### config.mk
export PLATFORM = asap7
export DESIGN_NAME = cpu_state_dumper_flat
export DESIGN_NICKNAME = d
export VERILOG_FILES = /design/src/rtl/cpu_state_dumper_pkg.sv /design/src/rtl/cpu_state_dumper_if.sv /design/src/rtl/cpu_state_dumper_dbg_event_counters.sv /design/src/rtl/cpu_state_dumper.sv /design/src/flat_wrapper.sv
export SDC_FILE = /design/constraint.sdc
export NUM_CORES = 1
export LEC_CHECK = 0
export ABC_CLOCK_PERIOD_IN_PS = 470
export BUFFER_PORTS_ARGS = -buffer_cell BUFx2_ASAP7_75t_R
export CORE_AREA = 1.2 1.2 19.9 20.1
export CORNER = TC
export CTS_CLUSTER_DIAMETER = 30
export DETAILED_ROUTE_END_ITERATION = 12
export DIE_AREA = 0 0 21.1 21.3
export PLACE_DENSITY = 0.91
export REMOVE_ABC_BUFFERS = 1
export SYNTH_ARGS = -nofsm -noshare
export SYNTH_HDL_FRONTEND = slang
export SYNTH_SLANG_ARGS = --single-unit
### constraint.sdc
# times in ps, capacitances in fF
create_clock -name clk_i -period 470 [get_ports clk_i]
set_input_delay 23.5 -clock clk_i [delete_from_list [all_inputs] [get_ports clk_i]]
set_output_delay 23.5 -clock clk_i [all_outputs]
set_load 1 [all_outputs]
### src/rtl/cpu_state_dumper_pkg.sv
`default_nettype none
// ============================================================================
// Module      : cpu_dbg_pkg
// Description : Shared types and frame layout constants for the CPU state
//               dumper. The frame is a header word, four counter/PC words,
//               the register file and a window of data memory.
// Contents    : state_t FSM encoding, HDR_TAG, frame index bases, default
//               sizes and a frame-length helper.
// Revision    : 1.0 - initial release
// ============================================================================
package cpu_dbg_pkg;

  typedef enum logic [2:0] {
    IDLE = 3'd0,
    HDR  = 3'd1,
    CNT  = 3'd2,
    REG  = 3'd3,
    MEM  = 3'd4
  } state_t;

  localparam int         DEF_NUM_REGS  = 32;
  localparam int         DEF_MEM_WORDS = 8;
  localparam int         DEF_CNT_W     = 32;
  localparam logic [7:0] HDR_TAG       = 8'hA5;

  // Frame word index bases: 0 is the header, then cyc/stl/fls/pc.
  localparam int CNT_BASE  = 1;
  localparam int REG_BASE  = 5;
  localparam int MEM_BASE  = REG_BASE + DEF_NUM_REGS;
  localparam int FRAME_LEN = MEM_BASE + DEF_MEM_WORDS;

  function automatic int frame_len(input int nregs, input int mwords);
    return REG_BASE + nregs + mwords;
  endfunction

endpackage
`default_nettype wire

### src/rtl/cpu_state_dumper_if.sv
`default_nettype none
// ============================================================================
// Module      : cpu_state_dumper_if
// Description : Bus bundle of the state dumper: the valid/ready trace link to
//               the off-chip sink plus the debug read ports into the register
//               file and data memory.
// Modports    : master - dumper side (drives tx_*_o, reg_addr_o, mem_addr_o)
//               slave  - sink / CPU side (drives tx_ready_i, *_data_i)
// Revision    : 1.0 - initial release
// ============================================================================
interface cpu_state_dumper_if;

  logic        tx_valid_o;
  logic        tx_ready_i;
  logic [31:0] tx_data_o;
  logic        tx_last_o;
  logic [4:0]  reg_addr_o;
  logic [31:0] reg_data_i;
  logic [31:0] mem_addr_o;
  logic [31:0] mem_data_i;

  modport master (
    output tx_valid_o, tx_data_o, tx_last_o, reg_addr_o, mem_addr_o,
    input  tx_ready_i, reg_data_i, mem_data_i
  );

  modport slave (
    input  tx_valid_o, tx_data_o, tx_last_o, reg_addr_o, mem_addr_o,
    output tx_ready_i, reg_data_i, mem_data_i
  );

endinterface
`default_nettype wire

### src/rtl/cpu_state_dumper_dbg_event_counters.sv
`default_nettype none
// ============================================================================
// Module      : dbg_event_counters
// Description : Free-running cycle / stall / flush event counters (advance
//               only while the CPU runs) plus the snapshot latch that freezes
//               them and the PC when a frame is accepted. Snapshots are held
//               as 32-bit words, zero-extended or truncated from CNT_W.
// Ports       : clk, rst_n (async active-low), i_start, i_stall, i_flush,
//               i_pc, i_capture -> o_cyc_snap, o_stl_snap, o_fls_snap, o_pc_snap
// Revision    : 1.0 - initial release
// ============================================================================
module dbg_event_counters #(
  parameter int CNT_W = 32
) (
  input  wire logic        clk,
  input  wire logic        rst_n,
  input  wire logic        i_start,
  input  wire logic        i_stall,
  input  wire logic        i_flush,
  input  wire logic [31:0] i_pc,
  input  wire logic        i_capture,
  output logic      [31:0] o_cyc_snap,
  output logic      [31:0] o_stl_snap,
  output logic      [31:0] o_fls_snap,
  output logic      [31:0] o_pc_snap
);

  logic [CNT_W-1:0] r_cyc;
  logic [CNT_W-1:0] r_stl;
  logic [CNT_W-1:0] r_fls;
  logic [31:0]      r_cyc_snap;
  logic [31:0]      r_stl_snap;
  logic [31:0]      r_fls_snap;
  logic [31:0]      r_pc_snap;
  logic [31:0]      w_cyc32;
  logic [31:0]      w_stl32;
  logic [31:0]      w_fls32;

  generate
    if (CNT_W >= 32) begin : g_trunc
      assign w_cyc32 = r_cyc[31:0];
      assign w_stl32 = r_stl[31:0];
      assign w_fls32 = r_fls[31:0];
    end else begin : g_zext
      assign w_cyc32 = {{(32-CNT_W){1'b0}}, r_cyc};
      assign w_stl32 = {{(32-CNT_W){1'b0}}, r_stl};
      assign w_fls32 = {{(32-CNT_W){1'b0}}, r_fls};
    end
  endgenerate

  // The snapshot takes the counter values as they stand before this edge's
  // increment, so the frame reports the cycles completed prior to the request.
  always_ff @(posedge clk or negedge rst_n) begin
    if (!rst_n) begin
      r_cyc      <= '0;
      r_stl      <= '0;
      r_fls      <= '0;
      r_cyc_snap <= '0;
      r_stl_snap <= '0;
      r_fls_snap <= '0;
      r_pc_snap  <= '0;
    end else begin
      r_cyc <= r_cyc + CNT_W'(i_start);
      r_stl <= r_stl + CNT_W'(i_start & i_stall);
      r_fls <= r_fls + CNT_W'(i_start & i_flush);
      if (i_capture) begin
        r_cyc_snap <= w_cyc32;
        r_stl_snap <= w_stl32;
        r_fls_snap <= w_fls32;
        r_pc_snap  <= i_pc;
      end
    end
  end

  assign o_cyc_snap = r_cyc_snap;
  assign o_stl_snap = r_stl_snap;
  assign o_fls_snap = r_fls_snap;
  assign o_pc_snap  = r_pc_snap;

endmodule
`default_nettype wire

### src/rtl/cpu_state_dumper.sv
`default_nettype none
// ============================================================================
// Module      : cpu_state_dumper
// Description : Streams one fixed-length CPU state frame (header, counters,
//               PC, x0..x(NUM_REGS-1), MEM_WORDS data words) per accepted
//               snapshot request over a valid/ready link. Registers and memory
//               are read live through debug ports while each word is loaded.
// Ports       : clk_i, rst_i (async active-low), start_i, stall_i, flush_i,
//               pc_i, snap_i, bus (master: tx link + debug read ports),
//               busy_o (frame in progress), overrun_o (sticky dropped snap)
// Revision    : 1.0 - initial release
// ============================================================================
module cpu_state_dumper #(
  parameter int         NUM_REGS  = cpu_dbg_pkg::DEF_NUM_REGS,
  parameter int         MEM_WORDS = cpu_dbg_pkg::DEF_MEM_WORDS,
  parameter int         CNT_W     = cpu_dbg_pkg::DEF_CNT_W,
  parameter logic [7:0] HDR_TAG   = cpu_dbg_pkg::HDR_TAG
) (
  input  wire logic        clk_i,
  input  wire logic        rst_i,
  input  wire logic        start_i,
  input  wire logic        stall_i,
  input  wire logic        flush_i,
  input  wire logic [31:0] pc_i,
  input  wire logic        snap_i,
  cpu_state_dumper_if.master bus,
  output logic             busy_o,
  output logic             overrun_o
);

  import cpu_dbg_pkg::*;

  localparam int c_MEM_BASE  = REG_BASE + NUM_REGS;
  localparam int c_FRAME_LEN = frame_len(NUM_REGS, MEM_WORDS);
  localparam int c_K_W       = $clog2(c_FRAME_LEN + 1);

  localparam logic [c_K_W-1:0] c_K_ONE      = c_K_W'(1);
  localparam logic [c_K_W-1:0] c_K_CYC      = c_K_W'(CNT_BASE);
  localparam logic [c_K_W-1:0] c_K_STL      = c_K_W'(CNT_BASE + 1);
  localparam logic [c_K_W-1:0] c_K_FLS      = c_K_W'(CNT_BASE + 2);
  localparam logic [c_K_W-1:0] c_K_PC       = c_K_W'(CNT_BASE + 3);
  localparam logic [c_K_W-1:0] c_K_REG      = c_K_W'(REG_BASE);
  localparam logic [c_K_W-1:0] c_K_REG_LAST = c_K_W'(c_MEM_BASE - 1);
  localparam logic [c_K_W-1:0] c_K_MEM      = c_K_W'(c_MEM_BASE);
  localparam logic [c_K_W-1:0] c_K_MEM_LAST = c_K_W'(c_FRAME_LEN - 1);
  localparam logic [c_K_W-1:0] c_K_END      = c_K_W'(c_FRAME_LEN);
  localparam logic [7:0]       c_LEN_BYTE   = 8'(c_FRAME_LEN);

  state_t           r_state;
  logic [c_K_W-1:0] r_k;
  logic             r_valid;
  logic             r_last;
  logic [31:0]      r_data;
  logic             r_busy;
  logic             r_overrun;

  logic             w_accept;
  logic             w_load;
  logic [31:0]      w_word;
  logic [31:0]      w_cyc_snap;
  logic [31:0]      w_stl_snap;
  logic [31:0]      w_fls_snap;
  logic [31:0]      w_pc_snap;

  assign w_accept = (r_state == IDLE) && snap_i;
  // The output register may take a new word whenever it is empty or its
  // current word is being consumed this cycle.
  assign w_load   = !r_valid || bus.tx_ready_i;

  dbg_event_counters #(
    .CNT_W (CNT_W)
  ) u_counters (
    .clk        (clk_i),
    .rst_n      (rst_i),
    .i_start    (start_i),
    .i_stall    (stall_i),
    .i_flush    (flush_i),
    .i_pc       (pc_i),
    .i_capture  (w_accept),
    .o_cyc_snap (w_cyc_snap),
    .o_stl_snap (w_stl_snap),
    .o_fls_snap (w_fls_snap),
    .o_pc_snap  (w_pc_snap)
  );

  // r_k always names the next word to load, so the debug addresses point at
  // it for as long as the load is held off by back-pressure.
  assign bus.reg_addr_o = (r_state == REG) ? 5'(r_k - c_K_REG) : 5'd0;
  assign bus.mem_addr_o = (r_state == MEM && r_k != c_K_END) ?
                          (32'(r_k - c_K_MEM) << 2) : 32'd0;

  always_comb begin
    w_word = 32'd0;
    case (r_state)
      HDR: w_word = {HDR_TAG, c_LEN_BYTE, w_cyc_snap[15:0]};
      CNT: begin
        if (r_k == c_K_CYC)      w_word = w_cyc_snap;
        else if (r_k == c_K_STL) w_word = w_stl_snap;
        else if (r_k == c_K_FLS) w_word = w_fls_snap;
        else                     w_word = w_pc_snap;
      end
      REG:     w_word = bus.reg_data_i;
      MEM:     w_word = bus.mem_data_i;
      default: w_word = 32'd0;
    endcase
  end

  always_ff @(posedge clk_i or negedge rst_i) begin
    if (!rst_i) begin
      r_state   <= IDLE;
      r_k       <= '0;
      r_valid   <= 1'b0;
      r_last    <= 1'b0;
      r_data    <= '0;
      r_busy    <= 1'b0;
      r_overrun <= 1'b0;
    end else begin
      if (snap_i && r_busy) begin
        r_overrun <= 1'b1;
      end
      case (r_state)
        IDLE: begin
          if (snap_i) begin
            r_state <= HDR;
            r_busy  <= 1'b1;
            r_k     <= '0;
          end
        end
        HDR: begin
          if (w_load) begin
            r_data  <= w_word;
            r_valid <= 1'b1;
            r_k     <= c_K_CYC;
            r_state <= CNT;
          end
        end
        CNT: begin
          if (w_load) begin
            r_data  <= w_word;
            r_valid <= 1'b1;
            r_k     <= r_k + c_K_ONE;
            if (r_k == c_K_PC) begin
              r_state <= REG;
            end
          end
        end
        REG: begin
          if (w_load) begin
            r_data  <= w_word;
            r_valid <= 1'b1;
            r_k     <= r_k + c_K_ONE;
            if (r_k == c_K_REG_LAST) begin
              r_state <= MEM;
            end
          end
        end
        MEM: begin
          if (r_k == c_K_END) begin
            // Last word is on the link; close the frame once it is taken.
            if (bus.tx_ready_i) begin
              r_valid <= 1'b0;
              r_last  <= 1'b0;
              r_busy  <= 1'b0;
              r_k     <= '0;
              r_state <= IDLE;
            end
          end else if (w_load) begin
            r_data  <= w_word;
            r_valid <= 1'b1;
            r_k     <= r_k + c_K_ONE;
            if (r_k == c_K_MEM_LAST) begin
              r_last <= 1'b1;
            end
          end
        end
        default: r_state <= IDLE;
      endcase
    end
  end

  assign bus.tx_valid_o = r_valid;
  assign bus.tx_data_o  = r_data;
  assign bus.tx_last_o  = r_last;
  assign busy_o         = r_busy;
  assign overrun_o      = r_overrun;

endmodule
`default_nettype wire

### src/flat_wrapper.sv
// flat-port wrapper written by rule: the top's interface ports become plain ports
module cpu_state_dumper_flat import cpu_dbg_pkg::*;
#(
  parameter int         NUM_REGS  = cpu_dbg_pkg::DEF_NUM_REGS,
  parameter int         MEM_WORDS = cpu_dbg_pkg::DEF_MEM_WORDS,
  parameter int         CNT_W     = cpu_dbg_pkg::DEF_CNT_W,
  parameter logic [7:0] HDR_TAG   = cpu_dbg_pkg::HDR_TAG
)
  (clk_i, rst_i, start_i, stall_i, flush_i, pc_i, snap_i, busy_o, overrun_o, bus_tx_valid_o, bus_tx_data_o, bus_tx_last_o, bus_reg_addr_o, bus_mem_addr_o, bus_tx_ready_i, bus_reg_data_i, bus_mem_data_i);
  cpu_state_dumper_if bus_i ();
  input  wire logic clk_i;
  input  wire logic rst_i;
  input  wire logic start_i;
  input  wire logic stall_i;
  input  wire logic flush_i;
  input  wire logic [31:0] pc_i;
  input  wire logic snap_i;
  output logic busy_o;
  output logic overrun_o;
  output wire logic [$bits(bus_i.tx_valid_o)-1:0] bus_tx_valid_o;
  output wire logic [$bits(bus_i.tx_data_o)-1:0] bus_tx_data_o;
  output wire logic [$bits(bus_i.tx_last_o)-1:0] bus_tx_last_o;
  output wire logic [$bits(bus_i.reg_addr_o)-1:0] bus_reg_addr_o;
  output wire logic [$bits(bus_i.mem_addr_o)-1:0] bus_mem_addr_o;
  input wire logic [$bits(bus_i.tx_ready_i)-1:0] bus_tx_ready_i;
  input wire logic [$bits(bus_i.reg_data_i)-1:0] bus_reg_data_i;
  input wire logic [$bits(bus_i.mem_data_i)-1:0] bus_mem_data_i;
  assign bus_tx_valid_o = bus_i.tx_valid_o;
  assign bus_tx_data_o = bus_i.tx_data_o;
  assign bus_tx_last_o = bus_i.tx_last_o;
  assign bus_reg_addr_o = bus_i.reg_addr_o;
  assign bus_mem_addr_o = bus_i.mem_addr_o;
  assign bus_i.tx_ready_i = bus_tx_ready_i;
  assign bus_i.reg_data_i = bus_reg_data_i;
  assign bus_i.mem_data_i = bus_mem_data_i;
  cpu_state_dumper #(.NUM_REGS(NUM_REGS), .MEM_WORDS(MEM_WORDS), .CNT_W(CNT_W), .HDR_TAG(HDR_TAG)) u_core (.clk_i(clk_i), .rst_i(rst_i), .start_i(start_i), .stall_i(stall_i), .flush_i(flush_i), .pc_i(pc_i), .snap_i(snap_i), .bus(bus_i), .busy_o(busy_o), .overrun_o(overrun_o));
endmodule
==> results of run 1 <==
[worst min-delay path: cells and delay by family]
| kind | cells | cell delay [ps] |
|---|---|---|
| AOI/OAI and AO/OA | 3 | 42 |
| buffers and inverters | 3 | 52 |
[metal layers]
| layer | vias to the layer above | global-route usage (%) | wire length (µm) | part of all wire [%] |
|---|---|---|---|---|
| M1 | 5534 | - | - | - |
| M2 | 8639 | 29.3 | 1420 | 27 |
| M3 | 1858 | 29.5 | 2730 | 52 |
| M4 | 307 | 3.29 | 787 | 15 |
| M5 | 6 | 4.51 | 303 | 5.8 |
| M6 | 2 | 0 | 2 | 0.038 |
| M7 | - | 0.125 | 5 | 0.095 |
[per-stage QoR]
stage | setup TNS, ps | utilization (%) | instances
finish | 0 | 73.9 | 2099
global route | 0 | 73.9 | 2099
CTS | 0 | 73.8 | 2095
detailed placement | 0 | 65.0 | 1746
global placement | 0 | 65.0 | 1746
floorplan | -33124 | - | 1416
[layout make-up]
class                           instances  area (µm²)
Fill cell                            1239        90.6
Clock buffer                           56        8.97
Multi-Input combinational cell        814        90.4
Sequential cell                       269         102
Inverter                               62        2.71
Tie cell                              271        11.9
Tap cell                              138        4.02
Timing Repair Buffer                  488        36.5
Clock inverter                          1      0.0729
[worst max-delay path by stage]
stage | start | endpoint | slack [ps] | cells after the start
after global placement | u_core.r_state[2]$_DFFE_PN0P_ | u_core.bus.tx_data_o[7]$_DFFE_PN0P_ | 90 | 6
after detailed placement | u_core.r_state[2]$_DFFE_PN0P_ | u_core.bus.tx_data_o[10]$_DFFE_PN0P_ | 87 | 6
after CTS | u_core.r_state[1]$_DFFE_PN0P_ | bus_mem_addr_o[23] | 9 | 6
final | u_core.r_state[1]$_DFFE_PN0P_ | bus_mem_addr_o[23] | 19 | 6
after global routing | u_core.r_state[1]$_DFFE_PN0P_ | bus_mem_addr_o[20] | 8 | 6
after floorplan | u_core.r_state[2]$_DFFE_PN0P_ | u_core.u_counters.o_cyc_snap[0]$_DFFE_PN0P_ | -330 | 3
[power groups by stage]
stage | Combinational, mW | Sequential [mW] | Clock, mW
floorplan | 0.898 | 1.26 | 0
global placement | 1.09 | 1.30 | 0
detailed placement | 1.12 | 1.30 | 0
CTS | 1.29 | 1.29 | 0.599
global route | 1.39 | 1.32 | 0.625
finish | 1.34 | 1.31 | 0.607
[what timing repair did]
action | 4_1_cts | 5_1_grt
setup endpoints to repair | 0 | 24
endpoints found under the hold margin | 163 | 4
hold buffers | 292 | 4
[registers in the layout (all words and copies together) (netlist names)]
register                      cells
u_core.bus.tx_data_o             32
u_core.u_counters.r_fls          32
u_core.bus.tx_valid_o             1
u_core.bus.tx_last_o              1
u_core.u_counters.o_fls_snap     32
u_core.u_counters.r_cyc          32
u_core.r_state                    3
u_core.u_counters.o_pc_snap      32
u_core.r_k                        6
u_core.u_counters.o_cyc_snap     32
u_core.u_counters.o_stl_snap     32
u_core.u_counters.r_stl          32
u_core.busy_o                     1
u_core.overrun_o                  1
[cells by family after synthesis]
| group | Yosys count | synth area share, % |
|---|---|---|
| other | 2 | 0.0430 |
| DFF | 269 | 50.2 |
| xor gates and xnor gates | 92 | 7.26 |
| and+or+nand+nor | 396 | 17.9 |
| buffers and inverters | 171 | 5.37 |
| AOI/OAI and AO/OA | 326 | 19.3 |
[placed cells by master, fill, tap and decap left out, types with 5 or more instances in the layout]
cell type / n
XOR2x2: 75
AOI21x1: 86
INVx1: 62
TIEHIx1: 269
AND4x1: 7
OR4x1: 44
OAI21x1: 22
OR3x1: 66
NOR2x1: 59
OR2x2: 15
OA21x2: 33
AND3x1: 124
BUFx3: 13
DFFASRHQNx1: 269
BUFx10: 8
BUFx8: 40
AOI22x1: 42
BUFx2: 475
AND2x2: 34
AOI211x1: 12
NAND2x1: 22
AO21x1: 72
OA211x2: 18
AO222x2: 6
OA22x2: 7
XNOR2x2: 17
BUFx6f: 5
AO221x1: 13
OR5x1: 19
==> run_results.csv, run 1 <==
group,metric,value,unit
global_routing,grt_overflow,0,
clock_tree,clk_path_buf_depth,3,
pwr,ir_drop,4700,µV
detailed_routing,num_vias,16300,
setup_path,cp_top_family,"simple AND/OR/NAND/NOR gates",
worst_hold_path,min_path_type,"primary input to register",
setup_path,worst_path_largest_cell_delay,99,ps
detailed_routing,wl,5250,µm
timing,fmax,2.22,GHz
worst_hold_path,whs_path_depth,6,
setup_path,critPathSlowestCell,"DFFASRHQNx1",
synth,synth_area_leaders,"DFFASRHQNx1 (50%), XOR2x2 (5.9%), AND3x1 (5.3%)",
run_status,outcome,"finished, final reports clean",
die,rows,69,
setup_path,cp_num_buf_inv,2,
setup_path,cp_max_fo,36,
worst_hold_path,hold_start,"bus_mem_data_i[15]",
die,design.die.area,449,µm²
die,die_w,21.1,µm
die,ioPinCount,176,
synth,ys_seq_area_share,50.2,%
pwr,pwr-share-seq,40.1,%
timing,fin_crit_sh,96.1,%
placed_design,portBuffers,173,
placed_design,gp_congestion,0.586,
synth,syn_avg_cell_area,0.162,µm²
die,core_region_area,347,µm²
timing,holdWs,1.77,ps
synth,synth.most_common_cell,"DFFASRHQNx1",
setup_path,end_kind,"output pin",
clock_tree,numCtsBuffers,31,
synth,ys_warn_count,1,
pwr,power_density,12700,nW/µm²
timing,setup_ws,18.6,ps
pwr,p_sw_share,36.4,%
timing,clock_skew,9.06,ps
timing,worst_slew_pin_slew,269,ps
setup_path,rr_endpoint,"u_core.bus.tx_data_o[2]$_DFFE_PN0P_",
synth,synth_top_area_cell,"DFFASRHQNx1",
clock_tree,clkTransAtPathRegs,17,ps
detailed_routing,drc,0,
global_routing,grt_pass1_wl,8070,µm
detailed_routing,drt_pass1_iterations,4,
detailed_routing,wl_per_cell,2.50,µm
cells_and_area,diodes,0,
die,start_util,58.6,%
timing,slew_headroom,16.0,%
clock_tree,cts_setup_buffers,0,
timing,fin_crit,451,ps
clock_tree,cts_max_level,1,
pwr,total_power,3.26,mW
setup_path,worstPathRequired,447,ps
placed_design,dp_worst_setup_slack,87.4,ps
cells_and_area,syn2layout_area_growth,26.1,%
clock_tree,cts_root_buf,"BUFx4",
synth,syn_inst,1256,
cells_and_area,fin_area,256,µm²
pwr,p_int,2.07,mW
setup_path,reg2reg_slack,36,ps
placed_design,dpl_cell_area,226,µm²
pwr,clock_power_share,18.6,%
pwr,cellLeakagePower,181,nW
detailed_routing,antenna_left,0,
timing,finalHoldViolations,0,
clock_tree,numClockSinks,269,
setup_path,rr_startpoint,"u_core.r_k[0]$_DFFE_PN0P_",
timing,slew_violations,0,
setup_path,reg2reg_depth,8,
global_routing,grt_pass1_vias,14600,
global_routing,track_usage,13.7,%
synth,synth-async-reset-ratio,100,%
timing,rsz0062_at_grt,"false",
synth,synth_flop_cell,"DFFASRHQNx1",
pwr,power_switching,1.19,mW
pwr,comb_power_share,41.2,%
detailed_routing,drt-initial-drc-count,581,
placed_design,hpwlAfterDp,3150,µm
synth,synth_area,203,µm²
synth,ys_types,36,
cells_and_area,final_nets,2040,
worst_hold_path,whs_endpoint,"u_core.bus.tx_data_o[15]$_DFFE_PN0P_",
synth,synth_common_cells,"DFFASRHQNx1 (269), AND3x1 (124), BUFx2 (99)",
synth,ys_ff_latch,269,
synth,synth_top_area_share,50.2,%
setup_path,critical_path.cell_chain,"NAND2x2 > NOR2x1 > BUFx6f > AND2x2 > OA21x2 > BUFx2",
clock_tree,cts_tree,"built",
die,die_h,21.3,µm
clock_tree,insertion_delay,104,ps
setup_path,cp.arrival,428,ps
cells_and_area,layout-drive-gt1-share,38.6,%
flow_run,drv_cap,0,
timing,finalSetupViolations,0,
detailed_routing,via_per_inst,7.79,
global_routing,grt_start_max_net_pins,99,
setup_path,cp-start-kind,"register",
setup_path,path_class,"register to output pin",
(Power assumes the default switching activity.)
==> inputs of run 2 (changes only) <==
--- a/config.mk
+++ b/config.mk
@@ -13,6 +13,7 @@
 export DETAILED_ROUTE_END_ITERATION = 12
 export DIE_AREA = 0 0 21.1 21.3
 export PLACE_DENSITY = 0.91
+export RECOVER_POWER = 50
 export REMOVE_ABC_BUFFERS = 1
 export SYNTH_ARGS = -nofsm -noshare
 export SYNTH_HDL_FRONTEND = slang
==> run_results.csv, run 2 (same netlist as run 1, synthesis figures left out) <==
group,metric,value,unit
timing,finalHoldViolations,0,
placed_design,gp_congestion,0.586,
die,ioPinCount,176,
cells_and_area,fin_area,256,µm²
timing,setup_ws,20.0,ps
pwr,ir_drop,4720,µV
timing,worst_slew_pin_slew,430,ps
die,design.die.area,449,µm²
timing,rsz0062_at_grt,"false",
setup_path,reg2reg_slack,39,ps
setup_path,cp.arrival,427,ps
placed_design,dp_worst_setup_slack,87.4,ps
global_routing,grt_pass1_wl,8070,µm
timing,fmax,2.22,GHz
global_routing,use_m4,3.29,%
clock_tree,clk_path_buf_depth,3,
placed_design,portBuffers,173,
timing,slew_violations,272,
placed_design,dpl_cell_area,226,µm²
clock_tree,numClockSinks,269,
timing,holdWs,1.62,ps
detailed_routing,wl,5260,µm
clock_tree,cts_tree,"built",
die,core_region_area,347,µm²
setup_path,cp_max_fo,36,
cells_and_area,final_cells,2099,
detailed_routing,antenna_left,0,
timing,setup_tns,0,ps
detailed_routing,drt_pass1_iterations,4,
die,die_h,21.3,µm
run_status,violations,"slew limit",
timing,fin_crit,450,ps
die,start_util,58.6,%
global_routing,track_usage,13.7,%
placed_design,place_inst,1746,
cells_and_area,final_nets,2040,
clock_tree,cts_max_level,1,
cells_and_area,final_common_cell,"BUFx2",
pwr,cellLeakagePower,181,nW
clock_tree,insertion_delay,104,ps
clock_tree,numCtsBuffers,31,
cells_and_area,layout_common_cells,"BUFx2 (479), DFFASRHQNx1 (269), TIEHIx1 (269)",
global_routing,top_usage_layer,"M3",
timing,clock_skew,8.92,ps
worst_hold_path,min_path_type,"primary input to register",
setup_path,worstPathRequired,447,ps
setup_path,cp-start-kind,"register",
global_routing,grt_use_m3,29.5,%
detailed_routing,num_vias,16500,
cells_and_area,layout-drive-gt1-share,38.6,%
clock_tree,cts_root_buf,"BUFx4",
die,die_w,21.1,µm
global_routing,grt_overflow,0,
flow_run,drv_cap,0,
setup_path,end_kind,"output pin",
timing,finalSetupViolations,0,
detailed_routing,drc,0,
global_routing,grt_start_max_net_pins,99,
placed_design,hpwlAfterDp,3150,µm
detailed_routing,via_per_inst,7.84,
detailed_routing,wl_per_cell,2.50,µm
global_routing,grtUsagem2,29.3,%
cells_and_area,final_core_util,73.8,%
cells_and_area,syn2layout_area_growth,26.0,%
cells_and_area,diodes,0,
run_status,outcome,"finished with violations",
die,rows,69,
timing,slew_headroom,-34.4,%
pwr,total_power,3.26,mW
global_routing,grt_pass1_vias,14600,
clock_tree,clkTransAtPathRegs,17,ps
timing,fin_crit_sh,95.8,%
pwr,power_density,12700,nW/µm²
detailed_routing,drt-initial-drc-count,604,
clock_tree,cts_setup_buffers,0,
setup_path,path_class,"register to output pin",
==> run 2: area by class of cell <==
type	instances	area (µm²)
multi-input combinational	814	90.4
timing repair buffer	488	36.1
tap	138	4.02
clock inverter	1	0.0729
clock buffer	56	8.97
sequential	269	102
inverter	62	2.71
fill	1246	91.0
tie	271	11.9
==> run 2: final timing paths <==
path,start,endpoint,cells past startpoint
worst max-delay path,u_core.r_state[1]$_DFFE_PN0P_,bus_mem_addr_o[23],6
worst min-delay path,bus_mem_data_i[15],u_core.bus.tx_data_o[15]$_DFFE_PN0P_,6
worst max register to register,u_core.r_k[0]$_DFFE_PN0P_,u_core.bus.tx_data_o[2]$_DFFE_PN0P_,8
worst min register to register,u_core.u_counters.o_fls_snap[22]$_DFFE_PN0P_,u_core.u_counters.o_fls_snap[22]$_DFFE_PN0P_,1
max in group asynchronous,rst_i,u_core.u_counters.r_stl[26]$_DFF_PN0_,6
min in group asynchronous,rst_i,u_core.u_counters.o_cyc_snap[4]$_DFFE_PN0P_,6
==> run 2: power by group <==
part / internal (mW) / leakage [nW] / switching [mW]
combinational: 0.672 / 118 / 0.671
clock: 0.361 / 12.2 / 0.245
sequential: 1.04 / 50.2 / 0.271
==> run 2: what timing repair did <==
action	CTS	global route
hold buffers	292	4
setup endpoints to repair	0	24
endpoints found under the hold margin	163	4
==> run 2: routing by layer <==
layer | wire length [µm] | up-vias
M7 | 5 | -
M4 | 791 | 328
M2 | 1420 | 8711
M5 | 308 | 4
M3 | 2730 | 1881
M6 | 0 | 2
M1 | - | 5534
==> run 2: worst max-delay path, stage by stage, from the launching register on <==
cell and delay, ps:
DFFASRHQNx1 99, NAND2x2 45, NOR2x1 24, BUFx6f 35
AND2x2 36, OA21x2 41, BUFx2 35
==> inputs of run 3 (changes only) <==
--- a/config.mk
+++ b/config.mk
@@ -7,11 +7,11 @@
 export LEC_CHECK = 0
 export ABC_CLOCK_PERIOD_IN_PS = 470
 export BUFFER_PORTS_ARGS = -buffer_cell BUFx2_ASAP7_75t_R
-export CORE_AREA = 1.2 1.2 19.9 20.1
+export CORE_AREA = 1.2 1.2 15.4 26.1
 export CORNER = TC
 export CTS_CLUSTER_DIAMETER = 30
 export DETAILED_ROUTE_END_ITERATION = 12
-export DIE_AREA = 0 0 21.1 21.3
+export DIE_AREA = 0 0 16.6 27.3
 export PLACE_DENSITY = 0.91
 export RECOVER_POWER = 50
 export REMOVE_ABC_BUFFERS = 1
==> run_results.csv, run 3 (same netlist as run 1, synthesis figures left out) <==
group,metric,value,unit
placed_design,dpl_cell_area,227,µm²
global_routing,top_usage_layer,"M3",
pwr,cellLeakagePower,168,nW
timing,finalHoldViolations,2,
detailed_routing,drt-m2-wl,1330,µm
detailed_routing,antenna_left,0,
pwr,ir_drop,4230,µV
clock_tree,insertion_delay,87,ps
detailed_routing,drc,0,
cells_and_area,diodes,0,
global_routing,track_usage,11.7,%
detailed_routing,wl_per_cell,2.26,µm
pwr,power_density,12100,nW/µm²
cells_and_area,layout_common_cells,"BUFx2 (360), DFFASRHQNx1 (269), TIEHIx1 (269)",
timing,worst_slew_pin_slew,422,ps
die,die_h,27.3,µm
global_routing,grt_overflow,0,
run_status,violations,"hold timing, slew limit",
placed_design,gp_congestion,0.609,
timing,setup_ws,26.4,ps
clock_tree,cts_root_buf,"BUFx8",
timing,fmax,2.25,GHz
setup_path,path_class,"register to output pin",
setup_path,rr_endpoint,"u_core.bus.tx_data_o[19]$_DFFE_PN0P_",
global_routing,use_m4,1.83,%
cells_and_area,fin_area,245,µm²
die,ioPinCount,176,
cells_and_area,final_cells,1998,
cells_and_area,final_common_cell,"BUFx2",
die,start_util,58.5,%
setup_path,crit_start,"u_core.r_state[0]$_DFFE_PN0P_",
setup_path,rr_startpoint,"u_core.r_k[5]$_DFFE_PN0P_",
detailed_routing,drt-initial-drc-count,537,
setup_path,cp-start-kind,"register",
placed_design,hpwlAfterDp,3170,µm
detailed_routing,drt_pass1_iterations,4,
die,core_region_area,348,µm²
detailed_routing,num_vias,14800,
die,design.die.area,453,µm²
detailed_routing,via_per_inst,7.39,
clock_tree,cts_tree,"built",
placed_design,place_inst,1793,
setup_path,cp_max_fo,36,
setup_path,reg2reg_slack,75,ps
detailed_routing,wl,4510,µm
global_routing,grt_start_max_net_pins,156,
global_routing,grt_pass1_vias,13500,
timing,rsz0062_at_grt,"false",
setup_path,worstPathRequired,447,ps
cells_and_area,syn2layout_area_growth,20.8,%
clock_tree,clk_path_buf_depth,3,
die,rows,91,
run_status,outcome,"finished with violations",
clock_tree,clkTransAtPathRegs,25,ps
timing,slew_violations,119,
die,die_w,16.6,µm
timing,fin_crit,444,ps
detailed_routing,dr_wl_m4,551,µm
clock_tree,numClockSinks,269,
clock_tree,cts_max_level,1,
placed_design,dp_worst_setup_slack,83.8,ps
setup_path,crit_end,"bus_mem_addr_o[27]",
global_routing,grt_pass1_wl,7050,µm
setup_path,end_kind,"output pin",
global_routing,grt_use_m3,26.7,%
clock_tree,numCtsBuffers,14,
timing,holdWs,-3.03,ps
clock_tree,cts_setup_buffers,0,
timing,clock_skew,9.64,ps
timing,slew_headroom,-31.7,%
cells_and_area,final_nets,1912,
timing,fin_crit_sh,94.4,%
setup_path,reg2reg_depth,8,
placed_design,portBuffers,173,
cells_and_area,layout-drive-gt1-share,33.6,%
setup_path,cp.arrival,420,ps
global_routing,grtUsagem2,25.8,%
flow_run,drv_cap,0,
cells_and_area,final_core_util,70.6,%
timing,finalSetupViolations,0,
worst_hold_path,min_path_type,"primary input to register",
detailed_routing,m3WireLength,2480,µm
-- run 3: through the flow --
stage / hold WS, ps / TNS, ps / total power [mW]
5_1_grt: -0.142 / 0 / 3.06
2_1_floorplan: 2.34 / -33124 / 2.16
4_1_cts: 0.0953 / 0 / 2.96
3_3_place_gp: 26.3 / 0 / 2.40
3_5_place_dp: 26.3 / 0 / 2.42
6_report: -3.03 / 0 / 2.98
-- run 3: per-layer routing --
metal  vias to the layer above  part of all wire (%)
M7                           -                     0
M6                           0                     0
M5                           2                   3.2
M4                         147                    12
M3                        1252                    55
M2                        8094                    30
M1                        5261                     -
-- run 3: timing repair --
action                                 CTS  global route
endpoints found under the hold margin  146             6
hold buffers                           178             3
resized for setup                        0             0
-- run 3: layout make-up --
type / instances / area [µm²]
fill: 1539 / 102
sequential: 269 / 102
multi-input combinational: 814 / 90.3
timing repair buffer: 377 / 28.1
tie: 271 / 11.9
tap: 182 / 5.31
clock buffer: 20 / 4.94
inverter: 62 / 2.71
clock inverter: 3 / 0.262
-- run 3: report_power, final --
part           internal (mW)  total (mW)  switching, mW  leakage (nW)
combinational          0.620        1.23          0.613           110
sequential              1.03        1.30          0.266          50.2
clock                  0.221       0.448          0.227          7.84
total                   1.88        2.98           1.11           168
-- run 3: worst min-delay path by stage --
stage                             startpoint                                           to  cells after the start
after floorplan                        rst_i          u_core.bus.tx_data_o[0]$_DFFE_PN0P_                      0
final                     bus_reg_data_i[21]         u_core.bus.tx_data_o[21]$_DFFE_PN0P_                      5
after detailed placement               rst_i  u_core.u_counters.o_cyc_snap[5]$_DFFE_PN0P_                      1
after global routing      bus_reg_data_i[27]         u_core.bus.tx_data_o[27]$_DFFE_PN0P_                      4
after global placement                 rst_i  u_core.u_counters.o_cyc_snap[5]$_DFFE_PN0P_                      1
after CTS                  bus_mem_data_i[2]          u_core.bus.tx_data_o[2]$_DFFE_PN0P_                      5
-- run 3: critical path: stages (launching register included) --
cell and delay (ps):
DFFASRHQNx1 100, NAND2x1 56, NOR2x1 28, BUFx6f 38, AND2x2 35, OA21x2 41, BUFx2 34
